Note: the PDK is modified. The flow below ran on ASAP7 with modified .lib files, in which the cells' delays, pin capacitances and power were randomly rescaled. The results are therefore not those of the original ASAP7. The other PDK files (.lef, .gds, wire RC) are unchanged.

### src/rtl/scan_mux_n.sv
// Registered CH:1 mux (manual select or round-robin auto-scan); 1-cycle capture latency; holds sample until out_ready.
// Optional SCAN_MUX_WRAP_PULSE_EN adds a one-cycle wrap flag for the auto capture that returns the scan to channel 0.
module scan_mux_n #(
    parameter  int CH    = 4,
    parameter  int W     = 1,
    parameter  int DWELL = 1,
    localparam int SELW  = $clog2(CH)
) (
    input  logic              clk,
    input  logic              reset,
    input  logic [CH*W-1:0]   d,
    input  logic [SELW-1:0]   s,
    input  logic              auto,
    input  logic              en,
    input  logic              out_ready,
    output logic [W-1:0]      z,
    output logic [SELW-1:0]   ch,
    output logic              out_valid,
    output logic              sel_err
`ifdef SCAN_MUX_WRAP_PULSE_EN
   ,output logic              wrap
`endif
);

    localparam int DCW = (DWELL > 1) ? $clog2(DWELL) : 1;

    logic [W-1:0]    z_q, z_d;
    logic [SELW-1:0] ch_q, sel;
    logic            out_valid_q, sel_err_q, auto_q;
    logic [SELW-1:0] scan_ptr_q, scan_ptr_d, ptr_eff;
    logic [DCW-1:0]  dwell_cnt_q, dwell_cnt_d, dwell_eff;
    logic            rise, slot_free, accept, capture, sel_oob, last_dwell, last_ch;

    // Entering auto mode restarts the scan in the same cycle it is used.
    assign rise       = auto && !auto_q;
    assign ptr_eff    = rise ? '0 : scan_ptr_q;
    assign dwell_eff  = rise ? '0 : dwell_cnt_q;
    assign sel        = auto ? ptr_eff : s;
    assign sel_oob    = !auto && (32'(s) >= 32'(CH));
    assign last_dwell = (dwell_eff == DCW'(DWELL - 1));
    assign last_ch    = (ptr_eff == SELW'(CH - 1));

    assign slot_free  = !out_valid_q || out_ready;
    assign accept     = out_valid_q && out_ready;
    assign capture    = en && slot_free;

    // Out-of-range selects match no channel and yield zero.
    always_comb begin
        z_d = '0;
        for (int k = 0; k < CH; k++) begin
            if (sel == SELW'(k)) z_d = d[k*W +: W];
        end
    end

    always_comb begin
        scan_ptr_d  = ptr_eff;
        dwell_cnt_d = dwell_eff;
        if (capture && auto) begin
            if (!last_dwell) begin
                dwell_cnt_d = dwell_eff + DCW'(1);
            end else begin
                dwell_cnt_d = '0;
                scan_ptr_d  = last_ch ? '0 : ptr_eff + SELW'(1);
            end
        end
    end

    always_ff @(posedge clk) begin
        if (reset) begin
            z_q         <= '0;
            ch_q        <= '0;
            out_valid_q <= 1'b0;
            sel_err_q   <= 1'b0;
            auto_q      <= 1'b0;
            scan_ptr_q  <= '0;
            dwell_cnt_q <= '0;
        end else begin
            auto_q      <= auto;
            scan_ptr_q  <= scan_ptr_d;
            dwell_cnt_q <= dwell_cnt_d;
            if (capture) begin
                z_q         <= z_d;
                ch_q        <= sel;
                out_valid_q <= 1'b1;
                sel_err_q   <= sel_oob;
            end else if (accept) begin
                out_valid_q <= 1'b0;
            end
        end
    end

    assign z         = z_q;
    assign ch        = ch_q;
    assign out_valid = out_valid_q;
    assign sel_err   = sel_err_q;

`ifdef SCAN_MUX_WRAP_PULSE_EN
    logic wrap_q;
    always_ff @(posedge clk) begin
        if (reset) wrap_q <= 1'b0;
        else       wrap_q <= capture && auto && last_dwell && last_ch;
    end
    assign wrap = wrap_q;
`endif

endmodule
### config.mk
export PLATFORM = asap7
export DESIGN_NAME = scan_mux_n
export DESIGN_NICKNAME = d
export VERILOG_FILES = /design/src/rtl/scan_mux_n.sv
export SDC_FILE = /design/constraint.sdc
export NUM_CORES = 1
export LEC_CHECK = 0
export ABC_AREA = 1
export BUFFER_PORTS_ARGS = -buffer_cell BUFx2_ASAP7_75t_R
export CAP_MARGIN = 20
export CORE_MARGIN = 1
export CORE_UTILIZATION = 45
export CORNER = WC
export DETAILED_ROUTE_END_ITERATION = 16
export GPL_TIMING_DRIVEN = 0
export MAX_ROUTING_LAYER = M5
export PLACE_DENSITY = 0.86
export SLEW_MARGIN = 40
export SYNTH_ARGS = -nofsm -noshare
export SYNTH_HDL_FRONTEND = slang
export SYNTH_SLANG_ARGS = --single-unit
export WC_NLDM_LIB_FILES = /design/modified/asap7sc7p5t_AO_RVT_SS_nldm_211120.lib /design/modified/asap7sc7p5t_INVBUF_RVT_SS_nldm_220122.lib /design/modified/asap7sc7p5t_OA_RVT_SS_nldm_211120.lib /design/modified/asap7sc7p5t_SIMPLE_RVT_SS_nldm_211120.lib /design/modified/asap7sc7p5t_SEQ_RVT_SS_nldm_220123.lib
### constraint.sdc
# times in ps, capacitances in fF
create_clock -name clk -period 280 [get_ports clk]
set_input_delay 28 -clock clk [delete_from_list [all_inputs] [get_ports clk]]
set_output_delay 28 -clock clk [all_outputs]
set_load 3 [all_outputs]
### asap7_excerpts/config.mk
# From asap7/config.mk (excerpt)
# The design's config.mk overrides what is set with ?=.
export DONT_USE_CELLS          = *x1p*_ASAP7* *xp*_ASAP7*
export DONT_USE_CELLS          += SDF* ICG*
export PLACE_DENSITY ?= 0.60
export MIN_ROUTING_LAYER       ?= M2
export MIN_CLK_ROUTING_LAYER   ?= M4
export MAX_ROUTING_LAYER       ?= M7
### asap7_excerpts/tech.lef
# From asap7/lef/asap7_tech_1x_201209.lef (excerpt)
LAYER M1
  TYPE ROUTING ;
  DIRECTION VERTICAL ;
  PITCH 0.036 ;
  WIDTH 0.018 ;
END M1
LAYER M2
  TYPE ROUTING ;
  DIRECTION HORIZONTAL ;
  WIDTH 0.018 ;
  PITCH 0.045 0.036 ;
END M2
LAYER M3
  TYPE ROUTING ;
  DIRECTION VERTICAL ;
  PITCH 0.036 ;
  WIDTH 0.018 ;
END M3
LAYER M4
  TYPE ROUTING ;
  DIRECTION HORIZONTAL ;
  PITCH 0.048 ;
  WIDTH 0.024 ;
END M4
LAYER M5
  TYPE ROUTING ;
  DIRECTION VERTICAL ;
  PITCH 0.048 ;
  WIDTH 0.024 ;
END M5
LAYER M6
  TYPE ROUTING ;
  DIRECTION HORIZONTAL ;
  PITCH 0.064 ;
  WIDTH 0.032 ;
END M6
LAYER M7
  TYPE ROUTING ;
  DIRECTION VERTICAL ;
  PITCH 0.064 ;
  WIDTH 0.032 ;
  TYPE ROUTING ;
  DIRECTION VERTICAL ;
END M7
# From asap7/lef/asap7sc7p5t_28_R_1x_220121a.lef (excerpt)
SITE asap7sc7p5t
  CLASS CORE ;
  SIZE 0.054 BY 0.270 ;
END asap7sc7p5t
### asap7_excerpts/setRC.tcl
# From asap7/setRC.tcl (excerpt)
# Resistance in kohm and capacitance in fF, per um of wire. Final timing uses extracted values instead.
set_layer_rc -layer M2 -resistance 4.62311E-02 -capacitance 1.84542E-01
set_layer_rc -layer M3 -resistance 3.63251E-02 -capacitance 1.53955E-01
set_layer_rc -layer M4 -resistance 2.03083E-02 -capacitance 1.89434E-01
set_layer_rc -layer M5 -resistance 1.93005E-02 -capacitance 1.71593E-01
set_layer_rc -layer M6 -resistance 1.18619E-02 -capacitance 1.76146E-01
set_layer_rc -layer M7 -resistance 1.25311E-02 -capacitance 1.47030E-01
set_wire_rc -signal -resistance 3.23151E-02 -capacitance 1.73323E-01
set_wire_rc -clock -resistance 5.13971E-02 -capacitance 1.44549E-01
### asap7_excerpts/modified/cells.lib
/* modified .lib: these are not the original PDK's values */
/* An excerpt, not the whole library; the values are the modified ones that the flow read. Cells:
   for some kinds of gate, the type with the most total area after synthesis of the first run. It
   also covers part of the worst setup path after layout of the first run. Some of that path's arcs
   have their delay table, with only the index points near the path's slews and loads. Further
   tables are examples, with their first few index points only. Units and nominal conditions, the
   same in each file, are given once. Everything else is left out. */
/* /design/modified/asap7sc7p5t_AO_RVT_SS_nldm_211120.lib (modified) */
library (asap7sc7p5t_AO_RVT_SS_nldm_211120) {
  delay_model : table_lookup;
  capacitive_load_unit (1,ff);
  leakage_power_unit : "1pW";
  time_unit : "1ps";
  voltage_unit : "1V";
  input_threshold_pct_fall : 50;
  input_threshold_pct_rise : 50;
  nom_voltage : 0.63;
  output_threshold_pct_fall : 50;
  output_threshold_pct_rise : 50;
  slew_lower_threshold_pct_fall : 10;
  slew_lower_threshold_pct_rise : 10;
  slew_upper_threshold_pct_fall : 90;
  slew_upper_threshold_pct_rise : 90;
  lu_table_template (delay_template_7x7_x1) {
    variable_1 : input_net_transition;
    variable_2 : total_output_net_capacitance;
  }
  power_lut_template (power_template_7x7_x1) {
    variable_1 : input_transition_time;
    variable_2 : total_output_net_capacitance;
  }
  cell (AOI21x1_ASAP7_75t_R) {
    area : 0.11664;
    leakage_power () {
      value : 2315.23;
    }
    pin (Y) {
      direction : output;
      function : "(!A1 * !B) + (!A2 * !B)";
      timing () {
        related_pin : "A1";
        timing_sense : negative_unate;
        timing_type : combinational;
        cell_rise (delay_template_7x7_x1) {
          index_1 ("20, 40");
          index_2 ("0.36, 0.72");
          values ( \
            "12.5416, 14.6451", \
            "14.8538, 17.4497" \
          );
        }
      }
      internal_power () {
        related_pin : "B";
        when : "(!A1 * !A2)";
        rise_power (power_template_7x7_x1) {
          index_1 ("5, 10");
          index_2 ("0.36, 0.72");
          values ( \
            "0.232756, 0.235606", \
            "0.228745, 0.230257" \
          );
        }
      }
    }
    pin (A1) {
      direction : input;
      capacitance : 1.01916;
    }
    pin (A2) {
      direction : input;
      capacitance : 0.876498;
    }
    pin (B) {
      direction : input;
      capacitance : 1.05569;
    }
  }
}
/* /design/modified/asap7sc7p5t_INVBUF_RVT_SS_nldm_220122.lib (modified) */
library (asap7sc7p5t_INVBUF_RVT_SS_nldm_211120) {
  lu_table_template (delay_template_7x7_x1) {
    variable_1 : input_net_transition;
    variable_2 : total_output_net_capacitance;
  }
  power_lut_template (power_template_7x7_x1) {
    variable_1 : input_transition_time;
    variable_2 : total_output_net_capacitance;
  }
  cell (BUFx12f_ASAP7_75t_R) {
    area : 0.26244;
    leakage_power () {
      value : 9278.63;
    }
    pin (Y) {
      direction : output;
      function : "A";
      timing () {
        related_pin : "A";
        timing_sense : positive_unate;
        timing_type : combinational;
        cell_rise (delay_template_7x7_x1) {
          index_1 ("5, 10, 20");
          index_2 ("5.76, 11.52");
          values ( \
            "21.5456, 25.6014", \
            "23.5055, 27.5624", \
            "27.2522, 31.2826" \
          );
        }
      }
    }
    pin (A) {
      direction : input;
      capacitance : 2.54567;
    }
  }
  cell (INVx1_ASAP7_75t_R) {
    area : 0.04374;
    leakage_power () {
      value : 784.945;
    }
    pin (Y) {
      direction : output;
      function : "!A";
      timing () {
        related_pin : "A";
        timing_sense : negative_unate;
        timing_type : combinational;
        cell_rise (delay_template_7x7_x1) {
          index_1 ("5, 10, 20");
          index_2 ("0.72, 1.44");
          values ( \
            "12.42, 18.2791", \
            "14.6319, 20.5314", \
            "19.0125, 25.036" \
          );
        }
      }
      internal_power () {
        related_pin : "A";
        rise_power (power_template_7x7_x1) {
          index_1 ("5, 10");
          index_2 ("0.72, 1.44, 2.88");
          values ( \
            "0.0795791, 0.0808076, 0.0816809", \
            "0.0773042, 0.0790553, 0.0800847" \
          );
        }
      }
    }
    pin (A) {
      direction : input;
      capacitance : 0.694519;
    }
  }
}
/* /design/modified/asap7sc7p5t_OA_RVT_SS_nldm_211120.lib (modified) */
library (asap7sc7p5t_OA_RVT_SS_nldm_211120) {
  lu_table_template (delay_template_7x7_x1) {
    variable_1 : input_net_transition;
    variable_2 : total_output_net_capacitance;
  }
  cell (OAI21x1_ASAP7_75t_R) {
    area : 0.11664;
    leakage_power () {
      value : 2004.67;
    }
    pin (Y) {
      direction : output;
      function : "(!A1 * !A2) + (!B)";
      timing () {
        related_pin : "A1";
        timing_sense : negative_unate;
        timing_type : combinational;
        cell_rise (delay_template_7x7_x1) {
          index_1 ("20, 40, 80");
          index_2 ("2.88, 5.76");
          values ( \
            "39.2021, 60.6129", \
            "46.357, 67.927", \
            "60.1864, 83.5357" \
          );
        }
      }
    }
    pin (A1) {
      direction : input;
      capacitance : 1.25445;
    }
    pin (A2) {
      direction : input;
      capacitance : 1.06673;
    }
    pin (B) {
      direction : input;
      capacitance : 1.42442;
    }
  }
}
/* /design/modified/asap7sc7p5t_SIMPLE_RVT_SS_nldm_211120.lib (modified) */
library (asap7sc7p5t_SIMPLE_RVT_SS_nldm_211120) {
  lu_table_template (delay_template_7x7_x1) {
    variable_1 : input_net_transition;
    variable_2 : total_output_net_capacitance;
  }
  cell (AND2x2_ASAP7_75t_R) {
    area : 0.08748;
    leakage_power () {
      value : 2077.78;
    }
    pin (Y) {
      direction : output;
      function : "(A * B)";
      timing () {
        related_pin : "A";
        timing_sense : positive_unate;
        timing_type : combinational;
        cell_rise (delay_template_7x7_x1) {
          index_1 ("5, 10, 20");
          index_2 ("1.44, 2.88");
          values ( \
            "22.382, 26.8698", \
            "23.5098, 27.9955", \
            "25.5819, 30.0535" \
          );
        }
      }
    }
    pin (A) {
      direction : input;
      capacitance : 0.639919;
    }
    pin (B) {
      direction : input;
      capacitance : 0.701255;
    }
  }
  cell (NAND2x1_ASAP7_75t_R) {
    area : 0.08748;
    pin (Y) {
      direction : output;
      function : "(!A) + (!B)";
      timing () {
        related_pin : "B";
        timing_sense : negative_unate;
        timing_type : combinational;
        cell_fall (delay_template_7x7_x1) {
          index_1 ("20, 40");
          index_2 ("0.72, 1.44");
          values ( \
            "16.2462, 20.6122", \
            "20.9704, 26.9659" \
          );
        }
      }
    }
    pin (A) {
      direction : input;
      capacitance : 0.998891;
    }
    pin (B) {
      direction : input;
      capacitance : 0.9984;
    }
  }
  cell (NAND2x2_ASAP7_75t_R) {
    area : 0.1458;
    leakage_power () {
      value : 2243.77;
    }
    pin (Y) {
      direction : output;
      function : "(!A) + (!B)";
      timing () {
        related_pin : "B";
        timing_sense : negative_unate;
        timing_type : combinational;
        cell_rise (delay_template_7x7_x1) {
          index_1 ("10, 20, 40");
          index_2 ("1.44, 2.88, 5.76");
          values ( \
            "16.937, 22.8336, 33.9943", \
            "21.0706, 26.7702, 38.1939", \
            "27.6899, 35.1972, 46.9869" \
          );
        }
      }
    }
    pin (A) {
      direction : input;
      capacitance : 1.93452;
    }
    pin (B) {
      direction : input;
      capacitance : 2.06383;
    }
  }
  cell (NOR2x1_ASAP7_75t_R) {
    area : 0.08748;
    leakage_power () {
      value : 1947.64;
    }
    pin (Y) {
      direction : output;
      function : "(!A * !B)";
    }
    pin (A) {
      direction : input;
      capacitance : 1.18466;
    }
    pin (B) {
      direction : input;
      capacitance : 1.20412;
    }
  }
  cell (NOR2x2_ASAP7_75t_R) {
    area : 0.1458;
    pin (Y) {
      direction : output;
      function : "(!A * !B)";
      timing () {
        related_pin : "B";
        timing_sense : negative_unate;
        timing_type : combinational;
        cell_fall (delay_template_7x7_x1) {
          index_1 ("40, 80, 160");
          index_2 ("2.88, 5.76, 11.52");
          values ( \
            "22.0919, 28.9843, 40.9572", \
            "30.0584, 39.5786, 53.9453", \
            "41.3977, 54.7074, 74.5717" \
          );
        }
      }
    }
    pin (A) {
      direction : input;
      capacitance : 2.28076;
    }
    pin (B) {
      direction : input;
      capacitance : 2.4283;
    }
  }
  cell (OR2x2_ASAP7_75t_R) {
    area : 0.08748;
    leakage_power () {
      value : 1612.38;
    }
    pin (Y) {
      direction : output;
      function : "(A) + (B)";
      timing () {
        related_pin : "A";
        timing_sense : positive_unate;
        timing_type : combinational;
        cell_rise (delay_template_7x7_x1) {
          index_1 ("5, 10, 20");
          index_2 ("1.44, 2.88, 5.76");
          values ( \
            "23.0591, 27.7495, 36.2388", \
            "24.7237, 29.4097, 37.9256", \
            "27.8777, 32.5516, 41.0471" \
          );
        }
      }
    }
    pin (A) {
      direction : input;
      capacitance : 0.458843;
    }
    pin (B) {
      direction : input;
      capacitance : 0.472216;
    }
  }
  cell (TIELOx1_ASAP7_75t_R) {
    area : 0.04374;
    leakage_power () {
      value : 2.25234;
    }
    pin (L) {
      direction : output;
      function : "0";
    }
  }
}
/* /design/modified/asap7sc7p5t_SEQ_RVT_SS_nldm_220123.lib (modified) */
library (asap7sc7p5t_SEQ_RVT_SS_nldm_220123) {
  lu_table_template (delay_template_7x7) {
    variable_1 : input_net_transition;
    variable_2 : total_output_net_capacitance;
  }
  power_lut_template (passive_power_template_7x1) {
    variable_1 : input_transition_time;
  }
  cell (DFFHQNx1_ASAP7_75t_R) {
    area : 0.2916;
    leakage_power () {
      value : 3557.51;
    }
    pin (QN) {
      direction : output;
      function : "IQN";
      timing () {
        related_pin : "CLK";
        timing_sense : non_unate;
        timing_type : rising_edge;
        cell_fall (delay_template_7x7) {
          index_1 ("20, 40");
          index_2 ("1.44, 2.88");
          values ( \
            "73.5842, 85.2268", \
            "79.6608, 91.306" \
          );
        }
      }
    }
    pin (CLK) {
      direction : input;
      capacitance : 0.531499;
      internal_power () {
        when : "(!D * !QN)";
        fall_power (passive_power_template_7x1) {
          index_1 ("5, 10");
          values ( \
            "0.568641, 0.565991" \
          );
        }
      }
    }
    pin (D) {
      direction : input;
      capacitance : 0.624424;
    }
    ff (IQN,IQNN) {
      clocked_on : "CLK";
      next_state : "!D";
    }
  }
}
Results with the modified .lib:
* Cells and area after synthesis of the first run, for the excerpt's cell types
Instances and area:
- DFFHQNx1 | number 8, area of all instances 2.333 sq um
- AOI21x1 | number 10, area of all instances 1.166 sq um
- INVx1 | number 15, area of all instances 0.656 sq um
- NOR2x1 | number 7, area of all instances 0.612 sq um
- OAI21x1 | number 3, area of all instances 0.350 sq um
- BUFx12f | number 1, area of all instances 0.262 sq um
- NAND2x2 | number 1, area of all instances 0.146 sq um
- NOR2x2 | number 1, area of all instances 0.146 sq um
- AND2x2 | number 1, area of all instances 0.087 sq um
- NAND2x1 | number 1, area of all instances 0.087 sq um
- OR2x2 | number 1, area of all instances 0.087 sq um
- TIELOx1 | number 1, area of all instances 0.044 sq um
- other types (7) | number 13, area of all instances 1.298 sq um
- all cells | number 63, area of all instances 7.275 sq um

* Cell delays on the worst setup path of the routed design of the first run
Loads are pin plus wire capacitance. Wire resistance can move a delay away from a plain table lookup.
Start of the path: kind flip-flop to flip-flop, launch clock arrival 57.6 ps
Arc by arc:
- DFFHQNx1 | arc CLK -> QN, edges rise -> fall, input wire delay 0.0 ps, slew at the input 25.0 ps, output load 2.82 fF, cell delay 86.1 ps
- OAI21x1 | arc A1 -> Y, edges fall -> rise, input wire delay 0.3 ps, slew at the input 48.7 ps, output load 4.36 fF, cell delay 60.5 ps
- NOR2x2 | arc B -> Y, edges rise -> fall, input wire delay 0.4 ps, slew at the input 91.4 ps, output load 4.41 fF, cell delay 36.9 ps
- NAND2x2 | arc B -> Y, edges fall -> rise, input wire delay 0.2 ps, slew at the input 39.2 ps, output load 2.42 fF, cell delay 32.4 ps
- NAND2x1 | arc B -> Y, edges rise -> fall, input wire delay 0.2 ps, slew at the input 35.6 ps, output load 1.12 fF, cell delay 23.0 ps
- AOI21x1 | arc A1 -> Y, edges fall -> rise, input wire delay 0.1 ps, slew at the input 25.0 ps, output load 0.68 fF, cell delay 15.1 ps
At the end point: data arrival time 312.9 ps, data required time 322.5 ps, setup slack 9.6 ps

Results with the modified .lib:
==> impl_summary.log, run 1 <==
[metrics] half-perimeter wire length after placement: a little over 90 microns
[metrics] worst-path fanout max: 3
[metrics] clock slew seen by the registers of the worst setup and hold paths: 25 ps
[metrics] capturing element type of the critical path: flop
[metrics] Final Hold Vio Count: 0
[metrics] endpoint arrival time on the critical path: 313 ps
[metrics] later-pin clock latency in the skew report: 58 ps
[metrics] number of hold buffers added after CTS: 0
[metrics] router iterations before antenna repair: 3
[metrics] result of the run: finished, final reports clean
[metrics] data required time at the worst endpoint: 322 ps
[metrics] number of distinct library cells after synthesis: 19
[metrics] wire length on M4: around 10 microns
[metrics] areal power density over the cells: around 8100 nW/um^2
[metrics] sequential share of the synthesized area: 0.321
[metrics] commonest non-fill, non-tap cell in the layout: BUFx2
[metrics] wire length per cell after detailed routing: 0.944 microns
[metrics] fill cell count: 95
[metrics] Antenna Diode Count: 0
[metrics] Routability Congestion: 0.522
[metrics] mean instance size in the synthesized netlist: roughly 0.12 sq um
[metrics] Yosys reg bits: 8
[metrics] highest metal layer with signal wires: M5
[metrics] Die Height: approximately 6 microns
[metrics] Combinational Power Share: 0.245
[metrics] M3 layer wire length in the routed design: about 45 microns
[metrics] proportion of power drawn by flip-flops and latches: 0.488
[metrics] Finished Core Util: 0.626
[metrics] Area growth, synth to finish: 28.3%
[metrics] remaining max-slew budget at the tightest pin: 0.714
[metrics] switching power as a share of total power: 0.269
[metrics] Final Net Count: 93
[metrics] Worst Slack Setup Final: approximately 9.6 ps
[metrics] clock tree from TritonCTS: done
[metrics] leakage power: 108 nW
[metrics] pin count of the biggest net entering global routing: 8
[metrics] leading cell types in the layout, fill and taps excluded: 19 x BUFx2, 15 x INVx1, 10 x AOI21x1
[metrics] gr usage total: 0.0555
[metrics] slew at the pin with the worst max-slew slack: roughly 91 ps
[metrics] Syn Inst Count: 63
[metrics] via count normalized by instance count: between 4 and 5
[metrics] fraction of final layout cells sized beyond drive strength 1: 0.338
[metrics] portion of the clock cycle consumed by the worst path in the final layout: 0.966
[metrics] number of buffers on the longest clock path: 2
[metrics] post-route clock skew: around 3.3 ps
[metrics] cell at the root of the clock tree: BUFx2
[metrics] total vias in the final route: between 400 and 500
[metrics] worst vdd ir: approximately 1600 uV
[metrics] number of nets in the synthesized netlist: 74
[metrics] global-route wire length before repair: 188 microns
[metrics] number of global-route vias before repair: slightly above 500
[metrics] fraction of power consumed by the clock network: 0.267
[metrics] Boundary Pins: 16
[metrics] CTS H-tree depth: 1
[metrics] count of nets left with antenna violations after detail routing: 0
[metrics] Post-Syn Area: just over 7 sq um
[metrics] Ys Warns: 1
[metrics] worst hold slack: roughly 2.7 ps
[metrics] top achievable clock speed: ~3.7 GHz
[metrics] floorplan die width: around 6 microns
[metrics] total of endpoints with negative setup slack in the final report: 0
[metrics] Net Switching: 0.0203 mW
[metrics] type of the tightest min-delay check: primary input to flop
[metrics] Port Buf Inserts: 12
[metrics] post-placement worst setup slack: -11.9 ps
[metrics] GRT overflow: 0
[metrics] initial DRC count: 3
[metrics] area of the die: about 36 sq um
[metrics] Pint: between 0.05 and 0.06 mW
[metrics] Pins Over Slew Limit: 0
[metrics] number of clock sinks: 8
[metrics] Resized Gates After CTS: 0
[metrics] CTS buffer count: 3
[metrics] floorplan row count: 14
[metrics] Residual DRC: 0
[metrics] Initial Utilization: 0.488
[metrics] M2 layer wirelength in the final routing: 37 microns
[metrics] crit path kind: flop to flop
[metrics] max-cap check violation count: 0
[metrics] core region area: 14.9 sq um
[metrics] final WL: 102 microns
[metrics] crit path launch type: flop
[metrics] Period minus WS final: 270 ps
[kinds of logic (layout without fill, tap and decap cells)]
logic type,after synthesis,count (layout),share of synthesized area
other,1,1,0.00601
buffers and inverters,19,36,0.162
AO/OA/AOI/OAI,21,21,0.317
AND/OR/NAND/NOR,14,14,0.194
flip-flops,8,8,0.321
[area by class of cell]
| cell class | count | area [sq um] | share of cell area |
|---|---|---|---|
| multi-input cells | 35 | 3.72 | 0.398 |
| flip-flops and latches | 8 | 2.33 | 0.250 |
| repair buffers | 14 | 1.02 | 0.109 |
| well taps | 28 | 0.816 | 0.0875 |
| inverters | 16 | 0.773 | 0.0828 |
| plain buffers | 3 | 0.408 | 0.0438 |
| clock buffers | 3 | 0.219 | 0.0234 |
| tie cells | 1 | 0.0437 | 0.00469 |
[path summary, 6_finish.rpt]
kind | slack [ps] | depth (start not counted) | to | from
hold / removal | 3 | 2 | scan_ptr_q[1] | reset
setup reg to reg | 10 | 5 | scan_ptr_q[1] | out_valid
setup / recovery | 10 | 5 | scan_ptr_q[1] | out_valid
hold reg to reg | 84 | 2 | ch[0] | ch[0]
[power by group through the flow]
stage	sequential (mW)	combinational [mW]	clock [mW]
after floorplan	0.0377	0.0136	0
after CTS	0.0367	0.0183	0.0204
after global placement	0.0378	0.0178	0
after detailed placement	0.0378	0.0180	0
after global routing	0.0368	0.0194	0.0216
final	0.0367	0.0184	0.0201
[routing by layer]
metal | track usage | vias to the layer above
M5 | 0.0360 | 0
M3 | 0.0731 | 19
M4 | 0.0181 | 11
M6 | - | 0
M1 | - | 226
M7 | - | -
M2 | 0.0847 | 240
[stage by stage]
stage                     instances  setup TNS, ps  area [sq um]  power (mW)
after floorplan                  63              0          7.28      0.0513
after global placement          103          -7.13          8.97      0.0555
after detailed placement        103          -17.8          8.97      0.0558
after CTS                       107              0          9.26      0.0755
after global routing            108         -0.184          9.33      0.0778
final                           108              0          9.33      0.0752
[cells in the mapped netlist]
master,instances,area [sq um]
NOR3x1,1,0.160
NOR2x1,7,0.612
AOI21x1,10,1.17
DFFHQNx1,8,2.33
OR2x2,1,0.0875
AND3x1,1,0.0875
OA21x2,2,0.204
NAND2x2,1,0.146
BUFx12f,1,0.262
AOI22x1,1,0.146
NOR2x2,1,0.146
OAI21x1,3,0.350
BUFx2,2,0.146
INVx6,1,0.117
AND2x2,1,0.0875
TIELOx1,1,0.0437
INVx1,15,0.656
NAND2x1,1,0.0875
AO21x1,5,0.437
[critical path, stage by stage, from the launching register on]
cell and delay [ps]:
DFFHQNx1 86, OAI21x1 60, NOR2x2 37, NAND2x2 32, NAND2x1 23, AOI21x1 15
[sequential cells by signal, summed over array words and instances (netlist names)]
name	flops
ch	2
z	1
dwell_cnt_q	1
auto_q	1
scan_ptr_q	2
out_valid	1
[timing repair]
action / CTS / global route
endpoints found under the hold margin: 0 / 0
setup buffers: 1 / 1
setup endpoints to repair: 2 / 1
gates cloned: 0 / 0
pin swaps: 1 / 1
Power figures use the tool's default switching activity.
==> run 2: changes to the inputs <==
==> constraint.sdc (replaced) <==
# times in ps, capacitances in fF
create_clock -name clk -period 280 [get_ports clk]
set_input_delay 14 -clock clk [delete_from_list [all_inputs] [get_ports clk]]
set_output_delay 14 -clock clk [all_outputs]
set_load 3 [all_outputs]
Results with the modified .lib:
==> impl_summary.log, run 2 (synthesis results as in run 1) <==
[metrics] Pint: 0.0552 mW (was 0.0548 mW)
[metrics] Hold Path Depth: 2 (unchanged)
[metrics] type of the tightest min-delay check: primary input to flop (unchanged)
[metrics] number of clock sinks: 8 (unchanged)
[metrics] Period minus WS final: 270 ps (about the same)
[metrics] count of nets left with antenna violations after detail routing: 0 (unchanged)
[metrics] sequential cell area: 2.33 sq um (unchanged)
[metrics] capturing element type of the critical path: flop (unchanged)
[metrics] core region area: 14.9 sq um (unchanged)
[metrics] post-route setup TNS: 0 ps (unchanged)
[metrics] post-placement worst setup slack: -11.9 ps (unchanged)
[metrics] total of endpoints with negative setup slack in the final report: 0 (unchanged)
[metrics] Final Net Count: 95 (was 93)
[metrics] Combinational Power Share: 0.251 (was 0.245)
[metrics] areal power density over the cells: 7990 nW/um^2 (was 8060 nW/um^2)
[metrics] clock tree from TritonCTS: done (unchanged)
[metrics] CTS buffer count: 3 (unchanged)
[metrics] number of global-route vias before repair: 522 (was 513)
[metrics] result of the run: finished, final reports clean (unchanged)
[metrics] endpoint arrival time on the critical path: 313 ps (about the same)
[metrics] top achievable clock speed: 3.70 GHz (about the same)
[metrics] post-route cell area: 9.48 sq um (was 9.33 sq um)
[metrics] Antenna Diode Count: 0 (unchanged)
[metrics] Boundary Pins: 16 (unchanged)
[metrics] max-cap check violation count: 0 (unchanged)
[metrics] crit path launch type: flop (unchanged)
[metrics] Residual DRC: 0 (unchanged)
[metrics] proportion of power drawn by flip-flops and latches: 0.484 (was 0.488)
[metrics] number of buffers on the longest clock path: 2 (unchanged)
[metrics] fraction of power consumed by the clock network: 0.265 (was 0.267)
[metrics] area of the die: 36.2 sq um (unchanged)
[metrics] R2R cell count: 5 (unchanged)
[metrics] GRT overflow: 0 (unchanged)
[metrics] Routability Congestion: 0.522 (unchanged)
[metrics] Pins Over Slew Limit: 0 (unchanged)
[metrics] fraction of final layout cells sized beyond drive strength 1: 0.354 (was 0.338)
[metrics] Net Switching: 0.0205 mW (was 0.0203 mW)
[metrics] Final Hold Vio Count: 0 (unchanged)
[metrics] switching power as a share of total power: 0.270 (was 0.269)
[metrics] clock slew seen by the registers of the worst setup and hold paths: 25 ps (about the same)
[metrics] Die Height: 6.02 microns (unchanged)
[metrics] Initial Utilization: 0.488 (unchanged)
[metrics] global-route wire length before repair: 193 microns (was 188 microns)
[metrics] pin count of the biggest net entering global routing: 8 (unchanged)
[metrics] wire length per cell after detailed routing: 0.936 microns (was 0.944 microns)
[metrics] commonest non-fill, non-tap cell in the layout: BUFx2 (unchanged)
[metrics] floorplan die width: 6.02 microns (unchanged)
[metrics] portion of the clock cycle consumed by the worst path in the final layout: 0.966 (about the same)
[metrics] remaining max-slew budget at the tightest pin: 0.714 (unchanged)
[metrics] router iterations before antenna repair: 3 (unchanged)
[metrics] slew at the pin with the worst max-slew slack: 91.4 ps (unchanged)
[metrics] crit path kind: flop to flop (unchanged)
[metrics] fill cell count: 95 (unchanged)
[metrics] leading cell types in the layout, fill and taps excluded: 21 x BUFx2, 15 x INVx1, 10 x AOI21x1 (was 19 x BUFx2, 15 x INVx1, 10 x AOI21x1)
[metrics] final WL: 103 microns (was 102 microns)
[metrics] worst hold slack: 6.19 ps (was 2.65 ps)
[metrics] worst-path fanout max: 3 (unchanged)
[metrics] total vias in the final route: 504 (was 496)
[metrics] leakage power: 109 nW (was 108 nW)
[metrics] Worst Slack Setup Final: 9.57 ps (about the same)
[metrics] Area growth, synth to finish: 30.3% (was 28.3%)
[metrics] CTS H-tree depth: 1 (unchanged)
[metrics] gr usage total: 0.0566 (was 0.0555)
[metrics] floorplan row count: 14 (unchanged)
[metrics] Port Buf Inserts: 12 (unchanged)
[metrics] later-pin clock latency in the skew report: 58 ps (about the same)
[metrics] cell at the root of the clock tree: BUFx2 (unchanged)
[metrics] half-perimeter wire length after placement: 92.4 microns (unchanged)
[metrics] Multi-input gate area: 3.72 sq um (unchanged)
[metrics] initial DRC count: 3 (unchanged)
[metrics] worst vdd ir: 1580 uV (about the same)
[metrics] via count normalized by instance count: 4.58 (was 4.59)
[metrics] data required time at the worst endpoint: 322 ps (about the same)
[metrics] post-placement cell area: 8.97 sq um (unchanged)
[metrics] post-route clock skew: 3.30 ps (about the same)
## run 2: cell type report
cell class | instances | share of cell area
plain buffers | 3 | 0.0431
clock buffers | 3 | 0.0231
inverters | 16 | 0.0815
multi-input cells | 35 | 0.392
flip-flops and latches | 8 | 0.246
well taps | 28 | 0.0862
tie cells | 1 | 0.00462
repair buffers | 16 | 0.123
## run 2: final timing paths
check,startpoint,end,slack [ps]
worst max register to register,out_valid,scan_ptr_q[1],10
worst max-delay path,out_valid,scan_ptr_q[1],10
worst min register to register,ch[0],ch[0],84
worst min-delay path,en,out_valid,6
## run 2: stage by stage
| step | total power [mW] | utilization | instances |
|---|---|---|---|
| 5_1_grt | 0.0784 | 0.636 | 110 |
| 2_1_floorplan | 0.0513 | - | 63 |
| 3_5_place_dp | 0.0558 | 0.602 | 103 |
| 3_3_place_gp | 0.0555 | 0.602 | 103 |
| 6_report | 0.0758 | 0.636 | 110 |
| 4_1_cts | 0.0760 | 0.631 | 109 |
## run 2: routing by layer
layer  routed length (microns)  track usage  up-vias
M7                           0            -        -
M3                          46       0.0768       19
M6                           0            -        0
M5                           8       0.0360        0
M2                          36       0.0826      244
M4                          11       0.0205       11
M1                           -            -      230
## run 2: what timing repair did
action                                 4_1_cts  5_1_grt
endpoints found under the hold margin        4        0
setup endpoints to repair                    2        1
hold buffers                                 2        0
pin swaps                                    1        1
setup buffers                                1        1
resized for setup                            0        0
## run 2: critical path, cell delays in order, from the launching register on
cell,delay [ps]
DFFHQNx1,86
OAI21x1,60
NOR2x2,37
NAND2x2,32
NAND2x1,23
AOI21x1,15
## run 2: power groups by stage
| stage | registers, mW | clock network [mW] | logic (mW) |
|---|---|---|---|
| after floorplan | 0.0377 | 0 | 0.0136 |
| after global placement | 0.0378 | 0 | 0.0178 |
| after detailed placement | 0.0378 | 0 | 0.0180 |
| after CTS | 0.0367 | 0.0204 | 0.0189 |
| after global routing | 0.0368 | 0.0216 | 0.0199 |
| final | 0.0367 | 0.0201 | 0.0190 |
==> run 3: changes to the inputs <==
--- a/config.mk
+++ b/config.mk
@@ -5,16 +5,15 @@
 export SDC_FILE = /design/constraint.sdc
 export NUM_CORES = 1
 export LEC_CHECK = 0
-export ABC_AREA = 1
 export BUFFER_PORTS_ARGS = -buffer_cell BUFx2_ASAP7_75t_R
 export CAP_MARGIN = 20
-export CORE_MARGIN = 1
-export CORE_UTILIZATION = 45
+export CORE_AREA = 1 1 5.1 5.3
 export CORNER = WC
 export DETAILED_ROUTE_END_ITERATION = 16
+export DIE_AREA = 0 0 6.1 6.3
 export GPL_TIMING_DRIVEN = 0
 export MAX_ROUTING_LAYER = M5
-export PLACE_DENSITY = 0.86
+export PLACE_DENSITY = 0.82
 export SLEW_MARGIN = 40
 export SYNTH_ARGS = -nofsm -noshare
 export SYNTH_HDL_FRONTEND = slang
Results with the modified .lib:
==> impl_summary.log, run 3 <==
[metrics] result of the run: finished, final reports clean (unchanged)
[metrics] Die Height: 6.30 microns (was 6.02 microns)
[metrics] worst-path fanout max: 7 (was 3)
[metrics] top cell type's share of synthesized area: 0.340 (was 0.321)
[metrics] number of distinct library cells after synthesis: 21 (was 19)
[metrics] Worst Slack Setup Final: 9.64 ps (was 9.57 ps)
[metrics] Post-Syn Area: 6.87 sq um (was 7.28 sq um)
[metrics] Boundary Pins: 16 (unchanged)
[metrics] start point of the critical path: out_valid (unchanged)
[metrics] slew at the pin with the worst max-slew slack: 91.0 ps (was 91.4 ps)
[metrics] crit path launch type: flop (unchanged)
[metrics] post-route clock skew: 4.03 ps (was 3.30 ps)
[metrics] core region area: 16.4 sq um (was 14.9 sq um)
[metrics] Cell Count Post-Placement: 99 (was 103)
[metrics] number of global-route vias before repair: 543 (was 522)
[metrics] final WL: 118 microns (was 103 microns)
[metrics] areal power density over the cells: 7990 nW/um^2 (about the same)
[metrics] number of buffers on the longest clock path: 2 (unchanged)
[metrics] max-cap check violation count: 0 (unchanged)
[metrics] most common library cells after synthesis: 8 x DFFHQNx1, 7 x INVx1, 6 x OA21x2 (was 15 x INVx1, 10 x AOI21x1, 8 x DFFHQNx1)
[metrics] number of nets in the synthesized netlist: 66 (was 74)
[metrics] Port Buf Inserts: 14 (was 12)
[metrics] endpoint arrival time on the critical path: 313 ps (about the same)
[metrics] later-pin clock latency in the skew report: 59 ps (was 58 ps)
[metrics] number of non-filler instances in the completed layout: 105 (was 110)
[metrics] leading cell types in the layout, fill and taps excluded: 21 x BUFx2, 8 x DFFHQNx1, 7 x INVx1 (was 21 x BUFx2, 15 x INVx1, 10 x AOI21x1)
[metrics] pin count of the biggest net entering global routing: 11 (was 8)
[metrics] floorplan die width: 6.10 microns (was 6.02 microns)
[metrics] sequential share of the synthesized area: 0.340 (was 0.321)
[metrics] Residual DRC: 0 (unchanged)
[metrics] total vias in the final route: 543 (was 504)
[metrics] CTS H-tree depth: 1 (unchanged)
[metrics] post-route cell area: 9.20 sq um (was 9.48 sq um)
[metrics] Final Hold Vio Count: 0 (unchanged)
[metrics] Antenna Diode Count: 0 (unchanged)
[metrics] critical hold path startpoint: en (unchanged)
[metrics] gr usage total: 0.0581 (was 0.0566)
[metrics] Area growth, synth to finish: 34.0% (was 30.3%)
[metrics] mean instance size in the synthesized netlist: 0.125 sq um (was 0.115 sq um)
[metrics] router iterations before antenna repair: 2 (was 3)
[metrics] type of the tightest min-delay check: primary input to flop (unchanged)
[metrics] area of the die: 38.4 sq um (was 36.2 sq um)
[metrics] Initial Utilization: 0.419 (was 0.488)
[metrics] clock slew seen by the registers of the worst setup and hold paths: 25 ps (about the same)
[metrics] initial DRC count: 14 (was 3)
[metrics] post-route setup TNS: 0 ps (unchanged)
[metrics] post-placement cell area: 8.76 sq um (was 8.97 sq um)
[metrics] Power, Total: 0.0735 mW (was 0.0758 mW)
[metrics] Period minus WS final: 270 ps (about the same)
[metrics] top achievable clock speed: 3.70 GHz (about the same)
[metrics] Routability Congestion: 0.500 (was 0.522)
[metrics] worst vdd ir: 2440 uV (was 1580 uV)
[metrics] cell at the root of the clock tree: BUFx2 (unchanged)
[metrics] Final Net Count: 88 (was 95)
[metrics] via count normalized by instance count: 5.17 (was 4.58)
[metrics] worst hold slack: 8.13 ps (was 6.19 ps)
[metrics] share of async-settable or async-resettable flops after synthesis: 0 (unchanged)
[metrics] GRT overflow: 0 (unchanged)
[metrics] Syn Inst Count: 55 (was 63)
[metrics] crit path kind: flop to flop (unchanged)
[metrics] leakage power: 106 nW (was 109 nW)
[metrics] commonest non-fill, non-tap cell in the layout: BUFx2 (unchanged)
[metrics] launch point of the worst reg-to-reg path: out_valid (unchanged)
[metrics] Finished Core Util: 0.561 (was 0.636)
[metrics] cell type contributing the most total cell area after synthesis: DFFHQNx1 (unchanged)
[metrics] capturing element type of the critical path: flop (unchanged)
[metrics] CTS buffer count: 3 (unchanged)
[metrics] wire length per cell after detailed routing: 1.12 microns (was 0.936 microns)
[metrics] portion of the clock cycle consumed by the worst path in the final layout: 0.966 (about the same)
[metrics] Pins Over Slew Limit: 0 (unchanged)
[metrics] Resized Gates After CTS: 0 (unchanged)
[metrics] Ys Warns: 1 (unchanged)
[metrics] remaining max-slew budget at the tightest pin: 0.715 (was 0.714)
[metrics] global-route wire length before repair: 212 microns (was 193 microns)
[metrics] prevailing post-synth register cell: DFFHQNx1 (unchanged)
[metrics] total of endpoints with negative setup slack in the final report: 0 (unchanged)
[metrics] half-perimeter wire length after placement: 93.4 microns (was 92.4 microns)
[metrics] fraction of final layout cells sized beyond drive strength 1: 0.493 (was 0.354)
[metrics] number of clock sinks: 8 (unchanged)
[metrics] data required time at the worst endpoint: 323 ps (was 322 ps)
[metrics] cell with the most instances after synthesis: DFFHQNx1 (was INVx1)
[metrics] Yosys reg bits: 8 (unchanged)
[metrics] dominant cells by area after synthesis: DFFHQNx1 34%, OA21x2 8.9%, AOI211x1 7.6% (was DFFHQNx1 32%, AOI21x1 16%, INVx1 9.0%)
[metrics] clock tree from TritonCTS: done (unchanged)
[metrics] RSZ-0062 raised after global routing: no
[metrics] post-placement worst setup slack: -16.8 ps (was -11.9 ps)
[metrics] count of nets left with antenna violations after detail routing: 0 (unchanged)
[metrics] floorplan row count: 15 (was 14)
[run 3: cell count changes in the layout (fill, tap and decap cells not counted), moves of 2 or more]
| cell | before | now |
|---|---|---|
| AO221x1 | 0 | 2 |
| OR3x1 | 0 | 2 |
| AND2x2 | 1 | 4 |
| AND4x2 | 0 | 2 |
| NOR2x1 | 7 | 3 |
| OAI21x1 | 3 | 1 |
| AO21x1 | 5 | 3 |
| AOI21x1 | 10 | 1 |
| INVx1 | 15 | 7 |
| AND3x1 | 1 | 4 |
| AOI211x1 | 0 | 3 |
| OA21x2 | 2 | 6 |
[run 3: worst max-delay path, cell delays in order (launching register included)]
cell and delay, ps:
DFFHQNx1 75, OA21x2 68, OA21x2 52, OR3x1 44, INVx2 15
[run 3: kinds of logic (layout without fill, tap and decap cells)]
group                     after synthesis  in the layout  synth area share
xor gates and xnor gates                1              1            0.0255
DFF                                     8              8             0.340
and+or+nand+nor                        17             17             0.225
other                                   1              1           0.00637
AOI/OAI and AO/OA                      18             18             0.323
buffers and inverters                  10             30            0.0807
[run 3: final timing paths]
check / endpoint / slack (ps) / cells after the start
setup / recovery: dwell_cnt_q / 10 / 4
hold / removal: out_valid / 8 / 2
setup reg to reg: dwell_cnt_q / 10 / 4
hold reg to reg: ch[1] / 75 / 1
[run 3: report_power, final]
part	leakage, nW	total [mW]	internal, mW	switching [mW]
Sequential	24.7	0.0368	0.0356	0.00116
Combinational	79.1	0.0162	0.00847	0.00770
Clock	2.32	0.0205	0.0108	0.00967
Total	106	0.0735	0.0549	0.0185
[run 3: layout make-up]
| cell class | count | area (sq um) |
|---|---|---|
| Fill cell | 99 | 7.20 |
| Tap cell | 30 | 0.875 |
| Sequential cell | 8 | 2.33 |
| Inverter | 8 | 0.365 |
| Clock buffer | 3 | 0.219 |
| Timing Repair Buffer | 17 | 1.24 |
| Multi-Input combinational cell | 36 | 3.94 |
| Buffer | 2 | 0.190 |
| Tie cell | 1 | 0.0437 |
[run 3: what timing repair did]
action                     in CTS  in global routing
hold endpoints to repair        2                  0
pin swaps                       1                  0
setup endpoints to repair       2                  1
hold buffers                    1                  0
setup buffers                   1                  1
[run 3: layer usage]
layer  GRT usage  up-vias  wire [microns]
M1             -      230               -
M5        0.0250        0               6
M6             -        0               0
M4        0.0344       11              14
M2        0.0812      275              43
M7             -        -               0
M3        0.0814       27              55
